### src/rtl/axil_pkg.sv
// Shared definitions for the AXI-Lite command master.
// Provides the FSM state encoding, AXI response / completion status codes,
// default widths and the AXI-response to completion-status mapping.
package axil_pkg;

    localparam int AXIL_ADDR_W  = 8;
    localparam int AXIL_DATA_W  = 32;
    localparam int AXIL_TIMEOUT = 16;

    localparam logic [1:0] RESP_OKAY    = 2'b00;
    localparam logic [1:0] RESP_SLVERR  = 2'b10;
    localparam logic [1:0] STAT_TIMEOUT = 2'b11;

    typedef enum logic [2:0] {
        IDLE,
        WR_REQ,
        WR_RESP,
        RD_REQ,
        RD_RESP,
        RSP
    } axil_state_e;

    // OKAY/EXOKAY collapse to OKAY; SLVERR/DECERR collapse to SLVERR.
    function automatic logic [1:0] map_resp(input logic [1:0] resp);
        return (resp >= 2'b10) ? RESP_SLVERR : RESP_OKAY;
    endfunction

endpackage

### src/rtl/axil_timeout_ctr.sv
// Watchdog counter for one AXI phase.
// Ports:
//   clk, rst  : clock, asynchronous active-high reset
//   clear     : force count to zero (takes priority over enable)
//   enable    : count this cycle
//   expired   : high while enabled and the count has reached TIMEOUT-1
module axil_timeout_ctr #(
    parameter int TIMEOUT = 16
) (
    input  logic clk,
    input  logic rst,
    input  logic clear,
    input  logic enable,
    output logic expired
);

    localparam int CW = $clog2(TIMEOUT);

    logic [CW-1:0] count;

    always_ff @(posedge clk or posedge rst) begin
        if (rst) begin
            count <= '0;
        end else if (clear) begin
            count <= '0;
        end else if (enable) begin
            count <= count + CW'(1);
        end
    end

    // The owner leaves the phase on expiry, so count never passes TIMEOUT-1.
    assign expired = enable && (count == CW'(TIMEOUT - 1));

endmodule

### src/rtl/axil_cmd_master.sv
// Single-outstanding command master driving an AXI-Lite slave.
// A command (read/write, word address, write data) is accepted on the
// cmd_* stream, issued on AW/W/B or AR/R, and its completion is returned on
// the rsp_* stream. A watchdog aborts any AXI phase that stalls for TIMEOUT
// cycles and reports status 3.
// Ports:
//   AXI_ACLK, AXI_ARESET         : clock, asynchronous active-high reset
//   cmd_valid/ready/write/addr/wdata : command stream
//   rsp_valid/ready/write/rdata/status : completion stream
//   AXI_AW*, AXI_W*, AXI_B*       : AXI-Lite write channels
//   AXI_AR*, AXI_R*               : AXI-Lite read channels
module axil_cmd_master
    import axil_pkg::*;
#(
    parameter int ADDR_W  = AXIL_ADDR_W,
    parameter int DATA_W  = AXIL_DATA_W,
    parameter int TIMEOUT = AXIL_TIMEOUT
) (
    input  logic                AXI_ACLK,
    input  logic                AXI_ARESET,

    input  logic                cmd_valid,
    output logic                cmd_ready,
    input  logic                cmd_write,
    input  logic [ADDR_W-1:0]   cmd_addr,
    input  logic [DATA_W-1:0]   cmd_wdata,

    output logic                rsp_valid,
    input  logic                rsp_ready,
    output logic                rsp_write,
    output logic [DATA_W-1:0]   rsp_rdata,
    output logic [1:0]          rsp_status,

    output logic [ADDR_W-1:0]   AXI_AWADDR,
    output logic                AXI_AWVALID,
    input  logic                AXI_AWREADY,
    output logic [DATA_W-1:0]   AXI_WDATA,
    output logic [DATA_W/8-1:0] AXI_WSTRB,
    output logic                AXI_WVALID,
    input  logic                AXI_WREADY,
    input  logic [1:0]          AXI_BRESP,
    input  logic                AXI_BVALID,
    output logic                AXI_BREADY,
    output logic [ADDR_W-1:0]   AXI_ARADDR,
    output logic                AXI_ARVALID,
    input  logic                AXI_ARREADY,
    input  logic [DATA_W-1:0]   AXI_RDATA,
    input  logic [1:0]          AXI_RRESP,
    input  logic                AXI_RVALID,
    output logic                AXI_RREADY
);

    axil_state_e         state;
    logic [ADDR_W-1:0]   addr_q;
    logic [DATA_W-1:0]   wdata_q;
    logic                write_q;

    logic aw_ok;
    logic w_ok;
    logic busy;
    logic done;
    logic expired;

    assign AXI_AWADDR = addr_q;
    assign AXI_ARADDR = addr_q;
    assign AXI_WDATA  = wdata_q;
    assign AXI_WSTRB  = '1;

    // done: the handshake that ends the current state happens at this edge.
    always_comb begin
        aw_ok = !AXI_AWVALID || AXI_AWREADY;
        w_ok  = !AXI_WVALID  || AXI_WREADY;
        busy  = (state == WR_REQ) || (state == WR_RESP) ||
                (state == RD_REQ) || (state == RD_RESP);
        done  = 1'b0;
        case (state)
            IDLE:    done = cmd_valid && cmd_ready;
            WR_REQ:  done = aw_ok && w_ok;
            WR_RESP: done = AXI_BVALID;
            RD_REQ:  done = AXI_ARREADY;
            RD_RESP: done = AXI_RVALID;
            RSP:     done = rsp_ready;
            default: done = 1'b0;
        endcase
    end

    // Any state change (normal or abort) restarts the watchdog.
    axil_timeout_ctr #(
        .TIMEOUT (TIMEOUT)
    ) u_timer (
        .clk     (AXI_ACLK),
        .rst     (AXI_ARESET),
        .clear   (done || expired),
        .enable  (busy),
        .expired (expired)
    );

    always_ff @(posedge AXI_ACLK or posedge AXI_ARESET) begin
        if (AXI_ARESET) begin
            state       <= IDLE;
            addr_q      <= '0;
            wdata_q     <= '0;
            write_q     <= 1'b0;
            cmd_ready   <= 1'b0;
            rsp_valid   <= 1'b0;
            rsp_write   <= 1'b0;
            rsp_rdata   <= '0;
            rsp_status  <= RESP_OKAY;
            AXI_AWVALID <= 1'b0;
            AXI_WVALID  <= 1'b0;
            AXI_BREADY  <= 1'b0;
            AXI_ARVALID <= 1'b0;
            AXI_RREADY  <= 1'b0;
        end else begin
            case (state)
                IDLE: begin
                    cmd_ready <= 1'b1;
                    if (cmd_valid && cmd_ready) begin
                        cmd_ready <= 1'b0;
                        addr_q    <= cmd_addr;
                        wdata_q   <= cmd_wdata;
                        write_q   <= cmd_write;
                        if (cmd_write) begin
                            AXI_AWVALID <= 1'b1;
                            AXI_WVALID  <= 1'b1;
                            state       <= WR_REQ;
                        end else begin
                            AXI_ARVALID <= 1'b1;
                            state       <= RD_REQ;
                        end
                    end
                end

                WR_REQ: begin
                    // AW and W retire independently; leave once both are done.
                    if (AXI_AWVALID && AXI_AWREADY) AXI_AWVALID <= 1'b0;
                    if (AXI_WVALID && AXI_WREADY)   AXI_WVALID  <= 1'b0;
                    if (aw_ok && w_ok) begin
                        AXI_BREADY <= 1'b1;
                        state      <= WR_RESP;
                    end else if (expired) begin
                        AXI_AWVALID <= 1'b0;
                        AXI_WVALID  <= 1'b0;
                        rsp_write   <= write_q;
                        rsp_rdata   <= '0;
                        rsp_status  <= STAT_TIMEOUT;
                        rsp_valid   <= 1'b1;
                        state       <= RSP;
                    end
                end

                WR_RESP: begin
                    // BREADY stays high so a one-cycle BVALID pulse is caught.
                    if (AXI_BVALID) begin
                        AXI_BREADY <= 1'b0;
                        rsp_write  <= 1'b1;
                        rsp_rdata  <= '0;
                        rsp_status <= map_resp(AXI_BRESP);
                        rsp_valid  <= 1'b1;
                        state      <= RSP;
                    end else if (expired) begin
                        AXI_BREADY <= 1'b0;
                        rsp_write  <= write_q;
                        rsp_rdata  <= '0;
                        rsp_status <= STAT_TIMEOUT;
                        rsp_valid  <= 1'b1;
                        state      <= RSP;
                    end
                end

                RD_REQ: begin
                    if (AXI_ARREADY) begin
                        AXI_ARVALID <= 1'b0;
                        AXI_RREADY  <= 1'b1;
                        state       <= RD_RESP;
                    end else if (expired) begin
                        AXI_ARVALID <= 1'b0;
                        rsp_write   <= write_q;
                        rsp_rdata   <= '0;
                        rsp_status  <= STAT_TIMEOUT;
                        rsp_valid   <= 1'b1;
                        state       <= RSP;
                    end
                end

                RD_RESP: begin
                    if (AXI_RVALID) begin
                        AXI_RREADY <= 1'b0;
                        rsp_write  <= 1'b0;
                        rsp_rdata  <= AXI_RDATA;
                        rsp_status <= map_resp(AXI_RRESP);
                        rsp_valid  <= 1'b1;
                        state      <= RSP;
                    end else if (expired) begin
                        AXI_RREADY <= 1'b0;
                        rsp_write  <= write_q;
                        rsp_rdata  <= '0;
                        rsp_status <= STAT_TIMEOUT;
                        rsp_valid  <= 1'b1;
                        state      <= RSP;
                    end
                end

                RSP: begin
                    if (rsp_ready) begin
                        rsp_valid <= 1'b0;
                        cmd_ready <= 1'b1;
                        state     <= IDLE;
                    end
                end

                default: begin
                    state <= IDLE;
                end
            endcase
        end
    end

endmodule
### config.mk
export PLATFORM = ihp-sg13g2
export DESIGN_NAME = axil_cmd_master
export DESIGN_NICKNAME = d
export VERILOG_FILES = /design/src/rtl/axil_pkg.sv /design/src/rtl/axil_timeout_ctr.sv /design/src/rtl/axil_cmd_master.sv
export SDC_FILE = /design/constraint.sdc
export NUM_CORES = 1
export LEC_CHECK = 0
export ABC_AREA = 1
export BUFFER_PORTS_ARGS = -buffer_cell sg13g2_buf_2
export CAP_MARGIN = 10
export CORE_ASPECT_RATIO = 1.75
export CORE_UTILIZATION = 34
export DETAILED_ROUTE_END_ITERATION = 8
export PLACE_DENSITY = 0.68
export SLEW_MARGIN = 20
export SYNTH_ARGS = -nofsm -noshare
export SYNTH_HDL_FRONTEND = slang
export SYNTH_SLANG_ARGS = --single-unit
### constraint.sdc
create_clock -name AXI_ACLK -period 1.9 [get_ports AXI_ACLK]
set_input_delay 0 -clock AXI_ACLK [delete_from_list [all_inputs] [get_ports AXI_ACLK]]
set_output_delay 0 -clock AXI_ACLK [all_outputs]
set_load 0.02 [all_outputs]
==> out/results.ini, run 1 <==
[grt]
first_global_vias=3813
gr-usage-metal3=0.108
track_usage=0.0792
gr-max-usage-layer=Metal2
grt_use_metal4=0.00420
grt_max_degree=17
antenna_found_initial=0
grt_overflow=0
grt_pass1_wl_um=28400
metal2_usage=0.219

[yosys]
synth_area_leaders=dfrbpq_1, mux2_1, nand3_1
synth_commonest_cells=dfrbpq_1, inv_1, mux2_1, nand3_1, o21ai_1
ys_ff_latch=90
ys_warn_count=1
syn_area_per_cell_um2=18.8
synth_top_area_share=0.606
synthDistinctLibCells=25
synth-main-ff-cell=dfrbpq_1
syn_area_um2=7270
synth_seq_area_share=0.606
synth.most_common_cell=dfrbpq_1
synth_area_leader_cell=dfrbpq_1
syn_inst=387

[timing]
slew_viol_final=0
fmaxAchievable_mhz=684
finalCritPeriodShare=0.769
finalSetupTns_ns=0
drv_fanout=1
final.setup_skew_ns=0.00248
period_minus_slack_ns=1.46
hold_viol=0
timing.slew.headroom=0.904
final-setup-viol-count=0
worst_pin_slew_ns=0.242
rsz0062_at_grt=no

[detailed_routing]
drt_wl_total_um=19000
routedWlPerCell_um=27.9
vias_per_cell=5.41
wl_metal4_um=739
first_pass_iters=4
drc_errors=0
vias=3686
ant_nets=0
dr_wl_metal3_um=7720
wl_metal2_um=10600
drt_iter0_markers=192

[setup_path]
crit_top_cell=buf_2
slowest_stage=dfrbpq_1
startpoint_type=register
path_class=register to register
cp_cell_sequence=inv_4, nand2_2, nor2_1, nand2_1, inv_1, nor2_2, buf_2, buf_2, buf_1, nand3_1, o21ai_1
cp-end-kind=register
path_max_fanout=8
crit_start=state[2]$_DFFE_PP0P_
regToRegStartpoint=state[2]$_DFFE_PP0P_
cp.required_ns=2.06
cp.arrival_ns=1.62
crit_path_max_incr_delay_ns=0.23

[clock_network]
cts_setup_buffers=0
clock_path_buffers=2
cts.clk_slew.worst_paths_ns=0.03
cts_root_buf=buf_8
cts_tree=done
ctsResizeCount=0
clock_latency_ns=0.29
cts.sinks=90
cts_htree_levels=4
cts_made_buffers=17

[finish]
instances_no_fill=681
drive_above_1_share=0.313
num_antenna_cells=0
fillers=1098
area_delta_synth_final_pct=51.3
postLayoutCoreUtil=0.530
nets=763

[floorplanning]
fp.coreArea_um2=20800
taps=0
die_h_um=228
fp.dieW_um=146
row_count=50
initial_core_util=0.350
dieArea_um2=33300
io_pins=180

[placement]
place_hpwl_um=14000
io_buffers=173
gp_congestion=0.598
placed_cells=575

[power]
leakagePower_nw=714
worst_ir_drop_vdd_mv=27.3
powerDensity_nw_per_um2=762
power_mw=8.39

[min_path]
hp-class=input pin to asynchronous set/reset pin

[run]
drv_cap=0

[status]
violations=max-fanout violations
status=finished with violations

## report_power, final
part / switching (mW) / internal (mW)
clock network: 0.594 / 1.27
logic: 1.38 / 1.14
registers: 0.306 / 3.70
total: 2.28 / 6.10
## area by class of cell
type,instances,area [um^2],area share
sequential,90,4410,0.401
timing repair buffer,295,3230,0.294
inverter,61,350,0.0318
tie,4,29.0,0.00264
clock buffer,17,749,0.0681
multi-input combinational,208,2200,0.200
clock inverter,6,32.7,0.00297
## timing repair
action,CTS,global route
hold endpoints to repair,83,0
setup endpoints to repair,0,0
hold buffers,83,0
## worst max-delay path, delay by kind of cell (launching register included)
kind | cells | cell delay (ns)
simple gates | 5 | 0.47
compound gates | 1 | 0.06
flops | 1 | 0.23
buf+inv | 5 | 0.57
## layer usage
| metal | share of wire | up-vias |
|---|---|---|
| Metal4 | 0.039 | 0 |
| Metal3 | 0.41 | 110 |
| Metal2 | 0.56 | 1670 |
| Metal1 | - | 1906 |
| Metal5 | 0 | - |
## cell families after synthesis
family,Yosys count,share of synthesized area
and+or+nand+nor,115,0.135
AOI/OAI and AO/OA,52,0.0661
DFF,90,0.606
xor gates and xnor gates,1,0.00200
other,1,0.000998
buffers and inverters,88,0.0900
muxes,40,0.0998
## final timing paths
kind | to | cells past startpoint | slack [ns]
min reg2reg | rsp_rdata[29]$_DFFE_PP0P_ | 2 | 0.29
max reg2reg | rsp_rdata[20]$_DFFE_PP0P_ | 11 | 0.44
min in group AXI_ACLK | rsp_rdata[13]$_DFFE_PP0P_ | 4 | 0.26
min | AXI_WDATA[6]$_DFFE_PP0P_ | 2 | 0.11
max in group asynchronous | rsp_rdata[23]$_DFFE_PP0P_ | 4 | 1.24
max | rsp_rdata[20]$_DFFE_PP0P_ | 11 | 0.44
## placed cells by master, fill, tap and decap left out, drive strengths merged
master       instances
buf                229
dfrbpq              90
dlygate4sd3         83
inv                 67
nand2               44
nand3               40
mux2                40
o21ai               38
nor2                20
a21oi                9
a22oi                5
tiehi                4
nand4                3
nand2b               3
nor2b                2
nor3                 2
xor2                 1
nor4                 1
## flip-flops by register name, summed over array words and instances (netlist names), 2 cells and up
signal         flops
rsp_rdata         32
u_timer.count      4
AXI_ARADDR         8
AXI_WDATA         32
state              3
rsp_status         2
## per-stage QoR
| stage | area [um^2] | setup WS [ns] | hold slack (ns) |
|---|---|---|---|
| 2_1_floorplan | 7300 | 0.137 | 0.110 |
| 3_3_place_gp | 8860 | 0.547 | 0.177 |
| 3_5_place_dp | 8870 | 0.449 | 0.179 |
| 4_1_cts | 11000 | 0.437 | 0.120 |
| 5_1_grt | 11000 | 0.290 | 0.141 |
| 6_report | 11000 | 0.439 | 0.114 |
Power figures use the tool's default switching activity.
==> run 2, diff against run 1 <==
--- a/config.mk
+++ b/config.mk
@@ -5,7 +5,7 @@
 export SDC_FILE = /design/constraint.sdc
 export NUM_CORES = 1
 export LEC_CHECK = 0
-export ABC_AREA = 1
+export ABC_AREA = 0
 export BUFFER_PORTS_ARGS = -buffer_cell sg13g2_buf_2
 export CAP_MARGIN = 10
 export CORE_ASPECT_RATIO = 1.75
==> constraint.sdc (replaced) <==
create_clock -name AXI_ACLK -period 1.23 [get_ports AXI_ACLK]
set_input_delay 0 -clock AXI_ACLK [delete_from_list [all_inputs] [get_ports AXI_ACLK]]
set_output_delay 0 -clock AXI_ACLK [all_outputs]
set_load 0.02 [all_outputs]
==> out/results.ini, run 2 <==
[finish]
drive_above_1_share=0.341
layout_commonest_cell=buf_2
area_delta_synth_final_pct=56.2
nets=719
postLayoutCoreUtil=0.539
final_cell_mix=buf_2, dfrbpq_1, dlygate4sd3_1
finalInstanceArea_um2=11100
instances_no_fill=637
num_antenna_cells=0
fillers=1068

[clock_network]
cts_made_buffers=17
cts_tree=done
cts_root_buf=buf_8
clock_path_buffers=2
cts.sinks=90
clock_latency_ns=0.29
cts_htree_levels=4
cts.clk_slew.worst_paths_ns=0.03

[status]
violations=max-fanout violations
status=finished with violations

[power]
power_mw=13.0
worst_ir_drop_vdd_mv=14.2
powerDensity_nw_per_um2=1180
leakagePower_nw=701

[yosys]
synth_seq_area_share=0.623
synth_area_leader_cell=dfrbpq_1
syn_inst=333
syn_area_per_cell_um2=21.3
synthDistinctLibCells=29
synth.most_common_cell=dfrbpq_1
synth_area_leaders=dfrbpq_1, mux2_1, a21o_1
synth_commonest_cells=dfrbpq_1, mux2_1, a21o_1
synth_top_area_share=0.623
synth-main-ff-cell=dfrbpq_1
ys_ff_latch=90
syn_area_um2=7080
ys_warn_count=1

[detailed_routing]
vias_per_cell=5.46
first_pass_iters=4
dr_wl_metal3_um=7300
wl_metal2_um=11100
wl_metal4_um=380
routedWlPerCell_um=29.4
drt_wl_total_um=18700
ant_nets=0
vias=3477
drc_errors=0
drt_iter0_markers=161

[placement]
place_hpwl_um=14100
dpl-instance-area_um2=8920
io_buffers=173
gp_congestion=0.582
pre_cts_ws_ns=0.0453
placed_cells=532

[timing]
period_minus_slack_ns=1.14
final.setup_skew_ns=0.00608
hold_viol=0
fin_ws_ns=0.0877
rsz0062_at_grt=yes
final-setup-viol-count=0
fmaxAchievable_mhz=875
timing.slew.headroom=0.907
slew_viol_final=0
drv_fanout=1
finalCritPeriodShare=0.929
worst_pin_slew_ns=0.233
worst_hold_slack_ns=0.0971
finalSetupTns_ns=0

[grt]
grt_pass1_wl_um=28100
grt_max_degree=17
antenna_found_initial=0
first_global_vias=3685
grt_overflow=0
track_usage=0.0787

[run]
drv_cap=0

[floorplanning]
io_pins=180
taps=0
fp.coreArea_um2=20500
row_count=50
die_h_um=226
dieArea_um2=32500
initial_core_util=0.345
fp.dieW_um=144

[min_path]
hp-class=input pin to register

[setup_path]
cp.arrival_ns=1.31
path_class=register to register
cp-end-kind=register
cp.required_ns=1.39
startpoint_type=register
path_max_fanout=7

## run 2: cell types whose count changed in the layout (fill, tap and decap cells not counted), moves of 24 or more
cell / change
nand2_1: -24
and2_1: +34
a21o_1: +36
nand3_1: -34
o21ai_1: -25
inv_1: -48
## run 2: kinds of logic after synthesis
logic type | after synthesis | synth area share
compound gates | 67 | 0.108
xor+xnor | 5 | 0.0103
buf+inv | 41 | 0.0438
flops | 90 | 0.623
mux | 41 | 0.105
other cells | 1 | 0.00103
simple gates | 88 | 0.108
## run 2: metal layers
metal / GRT usage / share of wire / vias up
Metal1: - / - / 1798
Metal2: 0.227 / 0.59 / 1632
Metal3: 0.103 / 0.39 / 47
Metal4: 0.00114 / 0.020 / 0
Metal5: 0 / 0 / -
## run 2: worst paths after layout
check | start | endpoint | slack [ns] | depth (start not counted)
max | state[1]$_DFFE_PP0P_ | AXI_ARADDR[1]$_DFFE_PP0P_ | 0.09 | 6
max in group asynchronous | AXI_ARESET | rsp_rdata[1]$_DFFE_PP0P_ | 0.43 | 5
min reg2reg | AXI_ARVALID$_DFFE_PP0P_ | AXI_ARVALID$_DFFE_PP0P_ | 0.28 | 2
max reg2reg | state[1]$_DFFE_PP0P_ | AXI_ARADDR[1]$_DFFE_PP0P_ | 0.09 | 6
min in group asynchronous | AXI_ARESET | rsp_rdata[21]$_DFFE_PP0P_ | 0.34 | 3
min | AXI_BVALID | state[1]$_DFFE_PP0P_ | 0.1 | 5
## run 2: report_power, final
part	internal [mW]	switching (mW)	total, mW
registers	5.67	0.466	6.14
logic	1.94	2.10	4.04
clock network	1.96	0.896	2.86
## run 2: layout make-up
cell class	count	area, um^2	area share
clock buffer	17	749	0.0678
clock inverter	6	32.7	0.00295
inverter	11	63.5	0.00574
multi-input combinational	201	2360	0.213
sequential	90	4410	0.399
tie	4	29.0	0.00263
timing repair buffer	308	3410	0.309
## run 2: timing repair
action,in CTS,in global routing
gates resized for setup,0,7
endpoints found under the setup margin,0,39
hold buffers,82,0
setup buffers,0,0
hold endpoints to repair,82,0
## run 2: critical path, stage by stage (launching register included)
cell	delay (ns)
dfrbpq_1	0.21
nor3_1	0.14
buf_1	0.12
nand3_1	0.11
buf_4	0.12
buf_2	0.13
mux2_1	0.18
==> run 3, diff against run 2 <==
--- a/config.mk
+++ b/config.mk
@@ -9,9 +9,12 @@
 export BUFFER_PORTS_ARGS = -buffer_cell sg13g2_buf_2
 export CAP_MARGIN = 10
 export CORE_ASPECT_RATIO = 1.75
+export CORE_MARGIN = 17
 export CORE_UTILIZATION = 34
 export DETAILED_ROUTE_END_ITERATION = 8
 export PLACE_DENSITY = 0.68
+export RECOVER_POWER = 25
+export SKIP_CTS_REPAIR_TIMING = 1
 export SLEW_MARGIN = 20
 export SYNTH_ARGS = -nofsm -noshare
 export SYNTH_HDL_FRONTEND = slang
==> out/results.ini, run 3 (same netlist as run 2, synthesis figures left out) <==
[timing]
drv_fanout=1
fmaxAchievable_mhz=860
rsz0062_at_grt=yes
final.setup_skew_ns=0.00483
finalSetupTns_ns=0
timing.slew.headroom=0.908
worst_pin_slew_ns=0.231
slew_viol_final=0
fin_ws_ns=0.0676
period_minus_slack_ns=1.16
final-setup-viol-count=0
finalCritPeriodShare=0.945
hold_viol=1
worst_hold_slack_ns=-0.0000395

[detailed_routing]
routedWlPerCell_um=29.0
drc_errors=0
drt_iter0_markers=156
vias_per_cell=5.49
vias=3507
drt_wl_total_um=18600
first_pass_iters=4
ant_nets=0

[finish]
nets=721
drive_above_1_share=0.282
final_cell_mix=buf_2, dfrbpq_1, dlygate4sd3_1
num_antenna_cells=0
fillers=1052
area_delta_synth_final_pct=55.5
finalInstanceArea_um2=11000
layout_commonest_cell=buf_2

[power]
leakagePower_nw=672
power_mw=13.0
clkPwrFrac=0.221
combinationalPowerShare=0.305
p_seq_frac=0.474
switching_share=0.267
p_int_mw=9.50
powerDensity_nw_per_um2=1180
worst_ir_drop_vdd_mv=10.2
switchingPower_mw=3.47

[clock_network]
cts_made_buffers=17
clock_latency_ns=0.29
cts_htree_levels=4
cts_root_buf=buf_8
cts.sinks=90
clock_path_buffers=2
cts.clk_slew.worst_paths_ns=0.03
cts_tree=done

[floorplanning]
taps=0
die_h_um=225
dieArea_um2=32200
initial_core_util=0.352
io_pins=180
fp.dieW_um=143
fp.coreArea_um2=20100
row_count=49

[grt]
track_usage=0.0697
metal2_usage=0.187
gr-max-usage-layer=Metal2
grt_max_degree=17
antenna_found_initial=0
grt_overflow=0
first_global_vias=3369
grt_use_metal4=0
grt_pass1_wl_um=24700
gr-usage-metal3=0.0995

[run]
drv_cap=0

[placement]
gp_congestion=0.541
io_buffers=173
place_hpwl_um=13900
dpl-instance-area_um2=8970
pre_cts_ws_ns=-0.00174

[setup_path]
cp-end-kind=register
slowest_stage=dfrbpq_2
crit_path_max_incr_delay_ns=0.21
cp.arrival_ns=1.34
path_max_fanout=8
cp_cell_sequence=nor2b_2, and2_1, a221oi_1, a21oi_2, buf_8, buf_2, a21o_1
path_class=register to register
startpoint_type=register
crit_buf_inv=2
cp.required_ns=1.41
path_delay_family=compound AO/OA/AOI/OAI gates

[min_path]
hp-class=input pin to register

[status]
violations=negative hold slack, max-fanout violations
status=finished with violations

[run 3: metrics by stage]
stage           util  cells
2_1_floorplan      -    336
3_3_place_gp   0.446    535
3_5_place_dp   0.446    535
4_1_cts        0.485    558
5_1_grt        0.548    639
6_report       0.548    639
[run 3: power by group through the flow]
| stage | sequential (mW) | combinational [mW] | clock (mW) |
|---|---|---|---|
| after floorplan | 6.67 | 1.70 | 0 |
| after global routing | 6.25 | 4.26 | 3.01 |
| after global placement | 6.13 | 3.79 | 0 |
| after detailed placement | 6.17 | 3.86 | 0 |
| final | 6.15 | 3.96 | 2.86 |
| after CTS | 6.14 | 3.87 | 2.91 |
[run 3: worst reg2reg max path: cells and delay by family, from the launching register on]
kind                   cells  stage delay [ns]
AO/OA/AOI/OAI              3             0.46
buffers and inverters      2             0.22
flip-flops                 1             0.21
AND/OR/NAND/NOR            2             0.16
[run 3: final timing paths]
| path | startpoint | endpoint | slack (ns) | cells after the start |
|---|---|---|---|---|
| worst max-delay path | state[0]$_DFFE_PP0P_ | rsp_rdata[13]$_DFFE_PP0P_ | 0.07 | 7 |
| max in group asynchronous | AXI_ARESET | rsp_valid$_DFFE_PP0P_ | 0.34 | 5 |
| worst max register to register | state[0]$_DFFE_PP0P_ | rsp_rdata[13]$_DFFE_PP0P_ | 0.07 | 7 |
| worst min-delay path | AXI_RRESP[1] | rsp_status[1]$_DFFE_PP0P_ | -0.00004 | 4 |
| min in group asynchronous | AXI_ARESET | rsp_rdata[24]$_DFFE_PP0P_ | 0.42 | 3 |
| worst min register to register | rsp_status[0]$_DFFE_PP0P_ | rsp_status[0]$_DFFE_PP0P_ | 0.29 | 2 |
[run 3: routing by layer]
layer | wire length [um] | up-vias
Metal5 | 0 | -
Metal3 | 7160 | 59
Metal4 | 348 | 0
Metal2 | 11100 | 1642
Metal1 | - | 1806
[run 3: layout make-up]
type	instances	area, um^2	area share
Sequential cell	90	4410	0.401
Timing Repair Buffer	310	3360	0.305
Inverter	11	59.9	0.00544
Clock inverter	6	32.7	0.00297
Multi-Input combinational cell	201	2360	0.214
Tie cell	4	29.0	0.00264
Clock buffer	17	749	0.0681
